## config.mk

```make
export PLATFORM = asap7
export DESIGN_NAME = med_seq
export DESIGN_NICKNAME = d
export VERILOG_FILES = /design/src/rtl/med_pkg.sv /design/src/rtl/med_seq.sv
export SDC_FILE = /design/constraint.sdc
export NUM_CORES = 1
export LEC_CHECK = 0
export CORE_ASPECT_RATIO = 1.5
export CORE_MARGIN = 1.5
export CORE_UTILIZATION = 25
export CORNER = BC
export CTS_BUF_LIST = BUFx8_ASAP7_75t_R
export DETAILED_ROUTE_END_ITERATION = 12
export DONT_BUFFER_PORTS = 1
export GPL_TIMING_DRIVEN = 0
export HOLD_SLACK_MARGIN = 5.0
export PLACE_DENSITY = 0.41
export SYNTH_ARGS = -nofsm -noshare
export SYNTH_HDL_FRONTEND = slang
export SYNTH_SLANG_ARGS = --single-unit
```

## constraint.sdc

```tcl
# times in ps, capacitances in fF
create_clock -name CLK -period 227 [get_ports CLK]
set_clock_uncertainty 5 [all_clocks]
set_input_delay 11.35 -clock CLK [delete_from_list [all_inputs] [get_ports CLK]]
set_output_delay 11.35 -clock CLK [all_outputs]
set_load 2 [all_outputs]
```

## src/rtl/med_pkg.sv

```systemverilog
// Shared state encoding, schedule constants and the pass bypass pattern for the
// 9-sample median sequencer.
package med_pkg;

    typedef logic [2:0] med_state_t;

    localparam med_state_t IDLE  = 3'd0;
    localparam med_state_t LOAD  = 3'd1;
    localparam med_state_t PASS  = 3'd2;
    localparam med_state_t FINAL = 3'd3;
    localparam med_state_t HOLD  = 3'd4;

    localparam int unsigned LOAD_CYC  = 9;
    localparam int unsigned PASS_CYC  = 9;
    localparam int unsigned NUM_PASS  = 4;
    localparam int unsigned FINAL_CYC = 4;

    // Pass p compares for the first 8-p cycles, then shifts the p+1 parked maxima along.
    function automatic logic byp_of(input logic [2:0] p, input logic [3:0] cnt);
        logic [3:0] lim;
        lim = 4'(PASS_CYC - 1) - {1'b0, p};
        return (cnt >= lim);
    endfunction

endpackage

```

## src/rtl/med_seq.sv

```systemverilog
// Median sequencer: loads a 9-pixel window into the shift-ring datapath, runs the
// fixed compare/shift schedule and presents the median over a valid/ready port.
import med_pkg::*;

module med_seq #(
    parameter int N    = 7,
    parameter int SIZE = 9
) (
    input  logic         CLK,
    input  logic         RST,
    input  logic         S_VALID,
    output logic         S_READY,
    input  logic [N:0]   S_DATA,
    output logic         M_VALID,
    input  logic         M_READY,
    output logic [N:0]   M_DATA,
    output logic [N:0]   DI,
    output logic         DSI,
    output logic         BYP,
    input  logic [N:0]   DO
);

    med_state_t  state, state_d;
    logic [3:0]  cnt, cnt_d;
    logic [2:0]  p, p_d;
    logic        err, err_d;
    logic        ready_d;
    logic        mvalid_d;
    logic [N:0]  mdata_d;
    logic        accept;

    assign accept = S_VALID & S_READY;
    assign DI     = S_DATA;

    always_comb begin
        state_d  = state;
        cnt_d    = cnt;
        p_d      = p;
        err_d    = err;
        mvalid_d = M_VALID;
        mdata_d  = M_DATA;
        case (state)
            IDLE: begin
                if (accept) begin
                    state_d = LOAD;
                    cnt_d   = 4'd1;
                end
            end
            LOAD: begin
                if (accept) begin
                    if (cnt == 4'(SIZE - 1)) begin
                        state_d = PASS;
                        cnt_d   = '0;
                        p_d     = '0;
                    end else begin
                        cnt_d = cnt + 4'd1;
                    end
                end else begin
                    // A stall inside a window is a protocol error: drop the window and lock out.
                    state_d = IDLE;
                    cnt_d   = '0;
                    err_d   = 1'b1;
                end
            end
            PASS: begin
                if (cnt == 4'(PASS_CYC - 1)) begin
                    cnt_d = '0;
                    if (p == 3'(NUM_PASS - 1)) begin
                        state_d = FINAL;
                        p_d     = '0;
                    end else begin
                        p_d = p + 3'd1;
                    end
                end else begin
                    cnt_d = cnt + 4'd1;
                end
            end
            FINAL: begin
                if (cnt == 4'(FINAL_CYC - 1)) begin
                    state_d = HOLD;
                    cnt_d   = '0;
                end else begin
                    cnt_d = cnt + 4'd1;
                end
            end
            HOLD: begin
                if (!M_VALID) begin
                    mvalid_d = 1'b1;
                    mdata_d  = DO;
                end else if (M_READY) begin
                    mvalid_d = 1'b0;
                    state_d  = IDLE;
                end
            end
            default: begin
                state_d = IDLE;
                cnt_d   = '0;
                p_d     = '0;
            end
        endcase
        ready_d = ~err_d & ((state_d == IDLE) | (state_d == LOAD));
    end

    always_comb begin
        DSI = 1'b0;
        BYP = 1'b1;
        case (state)
            IDLE, LOAD: DSI = accept;
            PASS:       BYP = byp_of(p, cnt);
            FINAL:      BYP = 1'b0;
            default:    BYP = 1'b1;
        endcase
    end

    always_ff @(posedge CLK or posedge RST) begin
        if (RST) begin
            state   <= IDLE;
            cnt     <= '0;
            p       <= '0;
            err     <= 1'b0;
            S_READY <= 1'b0;
            M_VALID <= 1'b0;
            M_DATA  <= '0;
        end else begin
            state   <= state_d;
            cnt     <= cnt_d;
            p       <= p_d;
            err     <= err_d;
            S_READY <= ready_d;
            M_VALID <= mvalid_d;
            M_DATA  <= mdata_d;
        end
    end

endmodule
```

==> results of run 1 <==
## critical path, delay by kind of cell (launching register included)
| kind | cells | cell delay, ps |
|---|---|---|
| DFF | 1 | 58 |
| and+or+nand+nor | 2 | 28 |
| AOI/OAI and AO/OA | 3 | 71 |
## layout make-up
class                      count  area [um^2]  area share [%]
buffer                        15         1.47            5.91
clock buffer                   3        0.525            2.11
clock inverter                 1       0.0437           0.175
inverter                      24         1.08            4.33
multi-input combinational     84         8.62            34.6
sequential                    21         7.96            31.9
tap                           78         2.27            9.12
tie                           21        0.919            3.68
timing repair buffer          28         2.04            8.19
## cell usage after synthesis
master       instances  area share (%)
XOR2x2               2             1.7
DFFASRHQNx1         21              42
BUFx3                1            0.46
AO33x2               1            0.76
INVx2                2            0.61
AO21x2               1            0.53
OR3x2                1            0.53
OAI21x1              2             1.2
BUFx2                9             3.4
INVx1               22             5.0
BUFx6f               5             3.8
NOR3x1               2             1.7
AND2x2               9             4.1
AO32x1               4             2.4
AOI211x1             1            0.91
OR3x1                5             2.3
AO221x1              1            0.76
OA211x2              2             1.2
AO21x1               8             3.7
AOI22x1              1            0.76
OA22x2               1            0.76
OR4x1                1            0.53
AND4x1               3             1.6
AND5x1               1            0.61
OR2x2                3             1.4
TIEHIx1              1            0.23
AO22x1               1            0.68
AND3x1               4             1.8
MAJx2                1            0.68
NAND2x1             13             5.9
AND4x2               1            0.61
OA21x2              13             6.9
NOR2x1               2            0.91
## worst max path at each step
stage / to / slack [ps] / cells past startpoint / from
floorplan: state[0] / 58 / 5 / cnt[3]
global placement: state[0] / 46 / 5 / cnt[3]
detailed placement: state[0] / 49 / 5 / cnt[3]
CTS: BYP / 16 / 5 / cnt[1]
global route: BYP / 11 / 5 / cnt[1]
finish: BYP / 17 / 5 / cnt[1]
## through the flow
step / area [um^2] / power, mW
after global placement: 22.3 / 0.183
after detailed placement: 22.3 / 0.183
after global routing: 24.9 / 0.310
after CTS: 24.9 / 0.299
after floorplan: 20.0 / 0.176
final: 24.9 / 0.296
## kinds of logic (layout without fill, tap and decap cells)
logic type / after synthesis / in the layout / synth area share, %
simple gates: 45 / 45 / 22.0
buf+inv: 39 / 71 / 13.3
compound gates: 36 / 36 / 20.6
flops: 21 / 21 / 41.5
xor+xnor: 2 / 2 / 1.67
fa+ha+maj: 1 / 1 / 0.684
other cells: 1 / 21 / 0.228
## cell usage in the layout (no fill, tap or decap)
cell / synthesis / layout
BUFx2: 9 / 37
INVx1: 22 / 23
DFFASRHQNx1: 21 / 21
TIEHIx1: 1 / 21
NAND2x1: 13 / 13
OA21x2: 13 / 13
AND2x2: 9 / 9
AO21x1: 8 / 8
BUFx6f: 5 / 5
OR3x1: 5 / 5
AO32x1: 4 / 4
AND3x1: 4 / 4
OR2x2: 3 / 3
AND4x1: 3 / 3
BUFx8: 0 / 3
XOR2x2: 2 / 2
INVx2: 2 / 2
OAI21x1: 2 / 2
OA211x2: 2 / 2
NOR2x1: 2 / 2
NOR3x1: 2 / 2
AO33x2: 1 / 1
AND4x2: 1 / 1
AND5x1: 1 / 1
AOI211x1: 1 / 1
BUFx3: 1 / 1
AOI22x1: 1 / 1
OR4x1: 1 / 1
OR3x2: 1 / 1
AO21x2: 1 / 1
OA22x2: 1 / 1
AO22x1: 1 / 1
MAJx2: 1 / 1
AO221x1: 1 / 1
## per-layer routing
layer | up-vias | global-route usage, % | routed length (um) | part of all wire, %
M7 | - | 0 | 0 | 0
M3 | 80 | 8.21 | 228 | 52
M4 | 25 | 1.22 | 29 | 6.6
M6 | 0 | 0 | 0 | 0
M1 | 558 | - | - | -
M2 | 789 | 7.74 | 157 | 36
M5 | 0 | 1.43 | 21 | 4.8
## state kept, by name, summed over array words and instances, names as in the netlist
| register | cells |
|---|---|
| err | 1 |
| S_READY | 1 |
| state | 3 |
| M_VALID | 1 |
| p | 3 |
| M_DATA | 8 |
| cnt | 4 |
## power by group
group          switching [mW]  leakage [nW]  total (mW)  internal (mW)
combinational          0.0440          10.6      0.0870         0.0431
clock                  0.0465         0.473       0.108         0.0611
sequential            0.00599          2.14       0.102         0.0956
total                  0.0965          13.3       0.296          0.200
## repair_timing
item | CTS | global route
gates resized for setup | 0 | 0
endpoints found under the hold margin | 35 | 1
endpoints found under the setup margin | 0 | 0
hold buffers | 27 | 1
==> metrics.txt, run 1 <==
post-route ant nets=0; largest net degree at the start of global routing=22; endpoints failing setup=0; min-delay worst type=in2async; power per cell area=around 12000 nW/um^2; pre-CTS setup slack=48.9 ps; worst stage delay on the critical path=around 58 ps; deepest level of the CTS H-tree=1; Finished Core Util=about a third; clock latency on the worst-skew pair=~35 ps; share of layout cells above drive strength 1=a little over two fifths; # diodes=0; worst-margin pin slew=about 130 ps; slew margin rel.=around 58%; worst hold slack=4.35 ps; run status=complete, no violations; crit path cell chain=OA22x2 > OR2x2 > AO32x1 > AO221x1 > NAND2x1; # placed instances=between 200 and 250; register-to-register setup slack=around 35 ps; LEAKAGE=approximately 13 nW; Area Overhead vs Synth=30.0%; Inserted Clock Buffers=3; fmax=approximately 4800 MHz; DRT Wirelength=437 um; vias in the first global route=around 1500; TNS Setup=0 ps; Worst EP arrival=between 150 and 200 ps; crit path time final=~210 ps; peak supply drop=3.73 mV; TritonCTS clock tree=built; Final period util=~90%; Die Span Y=~14 um; core outline area=between 70 and 80 um^2; Max stage delay cell, worst path=DFFASRHQNx1; YS warnings=1; post-synthesis register bit count=21; wire length per cell=roughly 1.6 um; Max Slew Vio Count=0; Initial DRC Count=29; TritonCTS Sinks=21; DRC viols=0; DR pass1 iterations=2; crit end category=output port; register area share after synthesis=41.5%; PortBufs=0; first-pass GRT wire length=about 700 um; Max Cap Viol=0; Routability Congestion=roughly 0.5; worst path required time=~210 ps; I/O Pins=40; critical path class=reg2out; All-Layer GR Usage=just under 4%; instance count of the mapped netlist=between 100 and 150; mapped cell area=roughly 19 um^2; via count=between 1000 and 1500; Syn Area/Cell=0.132 um^2; Startpoint Class=flip-flop; Final Hold Vio Count=0; R2R depth=8; DR vias/cell=5.28; RSZ-0062 raised after global routing=no; Non-Filler Instances=between 200 and 300; clock buffer depth=2; Worst Path Max Fanout=7; library cells used by synthesis=33; R2R Path Start=state[0]; reg2reg end=M_DATA[0]; Final #Nets=218; root buffer cell=BUFx8; global route overflow=0; Setup Buffers After CTS=0; Fillers=between 300 and 400; Initial Util=about a quarter; Die Area=roughly 140 um^2; Site Rows=39; Clk pin slew, worst setup/hold paths=14 ps; Die X=about 10 um; Final WS setup=17.2 ps; post-DP HPWL=about 330 um
Power figures use the tool's default switching activity.
==> run 2: changes to the inputs <==
--- a/config.mk
+++ b/config.mk
@@ -14,7 +14,10 @@
 export DONT_BUFFER_PORTS = 1
 export GPL_TIMING_DRIVEN = 0
 export HOLD_SLACK_MARGIN = 5.0
+export MAX_ROUTING_LAYER = M5
 export PLACE_DENSITY = 0.41
+export RECOVER_POWER = 100
+export SETUP_SLACK_MARGIN = 10.0
 export SYNTH_ARGS = -nofsm -noshare
 export SYNTH_HDL_FRONTEND = slang
 export SYNTH_SLANG_ARGS = --single-unit
==> run 2 against run 1 <==
Net effect:
- clock power about the same
- sequential share of layout area increased by 0.26 points
- critical path depth unchanged
- register-to-register slack got worse by 17 ps
- die area unchanged
- combinational power decreased by 1%
- global-route usage increased by 1.2 points
- worst hold slack about the same
- first-iteration DRC count increased by 3.4%
==> metrics.txt, run 2 (same netlist as run 1, synthesis figures left out) <==
run status=complete, no violations (unchanged); Setup Buffers After CTS=0 (unchanged); commonest non-fill, non-tap cell in the layout=BUFx2 (unchanged); via count=1428 (was 1452); crit path cell chain=OA22x2 > OR2x2 > AO32x1 > AO221x1 > NAND2x1 (unchanged); Clk pin slew, worst setup/hold paths=12 ps (was 14 ps); quantity of gates resized following cts=0 (unchanged); I/O Pins=40 (unchanged); clock latency on the worst-skew pair=35 ps (about the same); Die X=10.2 um (unchanged); Max Cap Viol=0 (unchanged); Die Span Y=13.7 um (unchanged); Final Hold Vio Count=0 (unchanged); Routability Congestion=0.521 (was 0.499); Max stage delay cell, worst path=DFFASRHQNx1 (unchanged); placed cell area=22.3 um^2 (unchanged); fmax=4770 MHz (about the same); DR vias/cell=5.19 (was 5.28); deepest level of the CTS H-tree=1 (unchanged); GR Util M3=8.06% (was 8.21%); worst stage delay on the critical path=58 ps (about the same); RSZ-0062 raised after global routing=no (unchanged); crit path time final=210 ps (about the same); min-delay worst type=in2async (unchanged); largest registers=M_DATA (8), cnt (4) (unchanged); R2R Path Start=state[0] (unchanged); Top reg by flops=M_DATA (unchanged); critical path class=reg2out (unchanged); grt M4 use=1.22% (unchanged); Initial DRC Count=30 (was 29); R2R depth=8 (unchanged); global route overflow=0 (unchanged); vias in the first global route=1463 (was 1452); reg2reg end=M_DATA[0] (unchanged); DR pass1 iterations=2 (unchanged); TritonCTS Sinks=21 (unchanged); peak supply drop=3.72 mV (was 3.73 mV); crit end category=output port (unchanged); commonest cells after routing, fill and taps aside=BUFx2 (39), INVx1 (25), DFFASRHQNx1 (21), TIEHIx1 (21) (was BUFx2 (37), INVx1 (23), DFFASRHQNx1 (21), TIEHIx1 (21)); Max Slew Vio Count=0 (unchanged); first-pass GRT wire length=698 um (was 702 um); LEAKAGE=12.8 nW (was 13.3 nW); DRC viols=0 (unchanged); max reg flops=8 (unchanged); M2 GRT Util=7.69% (was 7.74%); core outline area=75.1 um^2 (unchanged); Site Rows=39 (unchanged); Initial Util=25.5% (unchanged); Final #Nets=218 (unchanged); WL M4=27 um (was 29 um); root buffer cell=BUFx8 (unchanged); post-route ant nets=0 (unchanged); All-Layer GR Usage=5.01% (was 3.85%); Worst EP arrival=193 ps (about the same); largest net degree at the start of global routing=22 (unchanged); wire length per cell=1.59 um (about the same); Fillers=369 (was 366); slew margin rel.=58.3% (was 58.2%); Finished Core Util=32.9% (was 33.2%); power per cell area=11900 nW/um^2 (about the same); M3 WL=224 um (was 228 um); worst-margin pin slew=133 ps (was 134 ps); share of layout cells above drive strength 1=40.1% (was 42.1%); GRT busiest layer=M3 (unchanged); endpoints failing setup=0 (unchanged); Area Overhead vs Synth=29.0% (was 30.0%); # diodes=0 (unchanged); Startpoint Class=flip-flop (unchanged); register-to-register setup slack=18 ps (was 35 ps); final instance area=24.7 um^2 (was 24.9 um^2); PortBufs=0 (unchanged); DRT M2 WL=161 um (was 157 um); DRT Wirelength=438 um (was 437 um); TNS Setup=0 ps (unchanged); post-DP HPWL=333 um (unchanged); TritonCTS clock tree=built (unchanged); Inserted Clock Buffers=3 (unchanged); Die Area=139 um^2 (unchanged); clock buffer depth=2 (unchanged); Final period util=92.4% (about the same); worst path required time=211 ps (about the same); Worst Path Max Fanout=7 (unchanged)
run 2: worst max-delay path by stage:
| stage | startpoint | endpoint | cells after the start |
|---|---|---|---|
| floorplan | cnt[3] | state[0] | 5 |
| global placement | cnt[3] | state[0] | 5 |
| detailed placement | cnt[3] | state[0] | 5 |
| CTS | cnt[1] | BYP | 5 |
| global route | state[0] | M_DATA[7] | 8 |
| finish | cnt[1] | BYP | 5 |
run 2: area by class of cell:
class	count	area, um^2	area share, %
flip-flops and latches	21	7.96	32.2
inverters	24	1.05	4.25
clock buffers	3	0.525	2.12
multi-input cells	84	8.59	34.7
plain buffers	15	1.33	5.37
tie cells	21	0.919	3.71
well taps	78	2.27	9.20
clock inverters	1	0.0437	0.177
repair buffers	28	2.04	8.25
run 2: where the power goes:
group,switching [mW],total (mW),internal [mW]
Clock,0.0460,0.107,0.0611
Sequential,0.00576,0.101,0.0957
Combinational,0.0440,0.0859,0.0419
Total,0.0958,0.294,0.199
run 2: metrics by stage:
stage                     total power, mW  hold WS, ps  setup WS (ps)  instances
after floorplan                     0.176         11.2           57.7        165
after global placement              0.183         11.6           46.4        243
after detailed placement            0.183         11.6           48.8        243
after CTS                           0.299         5.09           15.5        274
after global routing                0.308         8.64           10.6        275
final                               0.294         4.34           17.2        275
run 2: worst max-delay path: cells and delay by family (launching register included):
kind	cells	cell delay, ps
AOI/OAI and AO/OA	3	71
DFF	1	58
and+or+nand+nor	2	28
run 2: routing by layer:
| layer | vias to the layer above | part of all wire, % |
|---|---|---|
| M7 | - | 0 |
| M2 | 777 | 37 |
| M1 | 558 | - |
| M4 | 25 | 6.2 |
| M5 | 0 | 5.7 |
| M6 | 0 | 0 |
| M3 | 68 | 51 |
run 2: what timing repair did:
item / 4_1_cts / 5_1_grt
endpoints found under the setup margin: 0 / 0
endpoints found under the hold margin: 35 / 1
hold buffers: 27 / 1
==> run 3: changes to the inputs <==
--- a/config.mk
+++ b/config.mk
@@ -7,15 +7,14 @@
 export LEC_CHECK = 0
 export CORE_ASPECT_RATIO = 1.5
 export CORE_MARGIN = 1.5
-export CORE_UTILIZATION = 25
+export CORE_UTILIZATION = 62
 export CORNER = BC
-export CTS_BUF_LIST = BUFx8_ASAP7_75t_R
 export DETAILED_ROUTE_END_ITERATION = 12
 export DONT_BUFFER_PORTS = 1
 export GPL_TIMING_DRIVEN = 0
 export HOLD_SLACK_MARGIN = 5.0
 export MAX_ROUTING_LAYER = M5
-export PLACE_DENSITY = 0.41
+export PLACE_DENSITY = 0.8
 export RECOVER_POWER = 100
 export SETUP_SLACK_MARGIN = 10.0
 export SYNTH_ARGS = -nofsm -noshare
==> run 3 against run 2 <==
Net effect:
- global-route usage grew 4.0 points
- design area shrank 2.5%
- first-iteration DRC count grew 150%
- worst setup slack lost 0.52 ps
- register-to-register slack is essentially flat
- worst hold slack gained 2.1 ps
- highest routed layer unchanged
==> metrics.txt, run 3 (same netlist as run 1, synthesis figures left out) <==
R2R Path Start=state[0] (unchanged); max reg flops=8 (unchanged); root buffer cell=BUFx2 (was BUFx8); power per cell area=11700 nW/um^2 (was 11900 nW/um^2); crit path time final=210 ps (about the same); global route overflow=0 (unchanged); All-Layer GR Usage=9.05% (was 5.01%); Non-Filler Instances=249 (was 275); sequential share of power=35.8% (was 34.4%); worst path required time=211 ps (about the same); commonest cells after routing, fill and taps aside=BUFx2 (45), INVx1 (24), DFFASRHQNx1 (21), TIEHIx1 (21) (was BUFx2 (39), INVx1 (25), DFFASRHQNx1 (21), TIEHIx1 (21)); wire length per cell=1.72 um (was 1.59 um); first-pass GRT wire length=672 um (was 698 um); Inserted Clock Buffers=3 (unchanged); largest registers=M_DATA (8), cnt (4) (unchanged); peak supply drop=5.72 mV (was 3.72 mV); critical path class=reg2out (unchanged); Top reg by flops=M_DATA (unchanged); Final period util=92.7% (was 92.4%); Top delay family on crit path=compound AO/OA/AOI/OAI gates (unchanged); slew margin rel.=78.5% (was 58.3%); Initial DRC Count=74 (was 30); TritonCTS clock tree=built (unchanged); Max Slew Vio Count=0 (unchanged); run status=complete, no violations (unchanged); clock buffer depth=2 (unchanged); fmax=4750 MHz (was 4770 MHz); quantity of gates resized following cts=0 (unchanged); worst path bufs/invs=0 (unchanged); LEAKAGE=13.1 nW (was 12.8 nW); Startpoint Class=flip-flop (unchanged); vias in the first global route=1484 (was 1463); endpoints failing setup=0 (unchanged); Max stage delay cell, worst path=DFFASRHQNx1 (unchanged); Worst Path Max Fanout=7 (unchanged); worst hold slack=6.46 ps (was 4.34 ps); Comb power frac=31.4% (was 29.2%); PortBufs=0 (unchanged); reg2reg end=M_DATA[7] (was M_DATA[0]); Worst EP arrival=194 ps (was 193 ps); post-route ant nets=0 (unchanged); commonest non-fill, non-tap cell in the layout=BUFx2 (unchanged); RSZ-0062 raised after global routing=no (unchanged); # diodes=0 (unchanged); core outline area=29.0 um^2 (was 75.1 um^2); switching share of power=33.8% (was 32.5%); Routability Congestion=0.565 (was 0.521); TNS Setup=0 ps (unchanged); TritonCTS Sinks=21 (unchanged); R2R depth=8 (unchanged); Die Span Y=9.81 um (was 13.7 um); Initial Util=66.0% (was 25.5%); Die Area=74.0 um^2 (was 139 um^2); DRT Wirelength=428 um (was 438 um); Clk pin slew, worst setup/hold paths=27 ps (was 12 ps); DR vias/cell=6.07 (was 5.19); Final #Nets=222 (was 218); I/O Pins=40 (unchanged); clock latency on the worst-skew pair=36 ps (was 35 ps); DRC viols=0 (unchanged); worst stage delay on the critical path=61 ps (was 58 ps); largest net degree at the start of global routing=22 (unchanged); # placed instances=213 (was 243); register-to-register setup slack=18 ps (about the same); Final Hold Vio Count=0 (unchanged); Clock Power Share=32.8% (was 36.4%); Site Rows=24 (was 39); Max Cap Viol=0 (unchanged); Area Overhead vs Synth=25.8% (was 29.0%); internal power=186 uW (was 199 uW); min-delay worst type=in2async (unchanged); Die X=7.54 um (was 10.2 um); worst-margin pin slew=68.9 ps (was 133 ps); DR pass1 iterations=4 (was 2); crit path cell chain=OA22x2 > OR2x2 > AO32x1 > AO221x1 > NAND2x1 (unchanged); post-DP HPWL=308 um (was 333 um); share of layout cells above drive strength 1=42.3% (was 40.1%); P_sw=95.2 uW (was 95.8 uW); crit end category=output port (unchanged); via count=1512 (was 1428); deepest level of the CTS H-tree=1 (unchanged)
## run 3: cell types whose count changed in the layout (fill, tap and decap cells not counted)
cell,delta
AO21x2,+1
AO21x1,-1
INVx1,-1
BUFx2,+6
BUFx12,+1
BUFx8,-3
BUFx6f,+1
## run 3: cell type report
class | instances | area [um^2]
repair buffers | 32 | 2.35
inverters | 24 | 1.05
plain buffers | 15 | 1.39
multi-input cells | 84 | 8.60
flip-flops and latches | 21 | 7.96
tie cells | 21 | 0.919
fillers | 147 | 4.93
clock buffers | 4 | 0.452
well taps | 48 | 1.40
## run 3: worst reg2reg max path, stage delays in order (launching register included)
cell         delay [ps]
DFFASRHQNx1          43
BUFx2                25
NAND2x1              15
OR3x1                22
BUFx2                24
BUFx6f               21
NAND2x1              13
OA21x2               17
BUFx2                12
## run 3: how the worst max path moves through the flow
stage                      start        to  cells after the start
final                     cnt[1]       BYP                      5
after global routing      cnt[1]       BYP                      5
after CTS                 cnt[1]       BYP                      5
after detailed placement  cnt[3]  state[0]                      5
after global placement    cnt[3]  state[0]                      5
after floorplan           cnt[3]  state[0]                      5
## run 3: repair_timing
item / 4_1_cts / 5_1_grt
hold buffers: 30 / 1
endpoints found under the hold margin: 38 / 1
endpoints found under the setup margin: 0 / 1
setup buffers: 0 / 1
## run 3: metal layers
layer	up-vias	routed length, um	part of all wire [%]	GRT usage (%)
M7	-	0	0	-
M6	0	0	0	-
M5	0	34	7.9	4.23
M4	39	34	7.9	1.99
M3	103	229	54	15.2
M2	804	130	30	12.3
M1	566	-	-	-
## run 3: through the flow
step / area (um^2) / utilization (%) / setup WS, ps / power (mW)
finish: 24.1 / 83.0 / 16.7 / 0.281
global route: 24.1 / 83.0 / 11.3 / 0.290
CTS: 24.1 / 82.9 / 13.4 / 0.280
detailed placement: 21.4 / 73.8 / 47.7 / 0.182
global placement: 21.4 / 73.8 / 49.7 / 0.181
floorplan: 20.0 / - / 57.7 / 0.176
## run 3: power groups by stage
stage,Clock [mW],Combinational (mW),Sequential (mW)
floorplan,0,0.0725,0.103
global placement,0,0.0774,0.104
detailed placement,0,0.0784,0.104
CTS,0.0914,0.0872,0.101
global route,0.0969,0.0915,0.101
finish,0.0923,0.0883,0.101
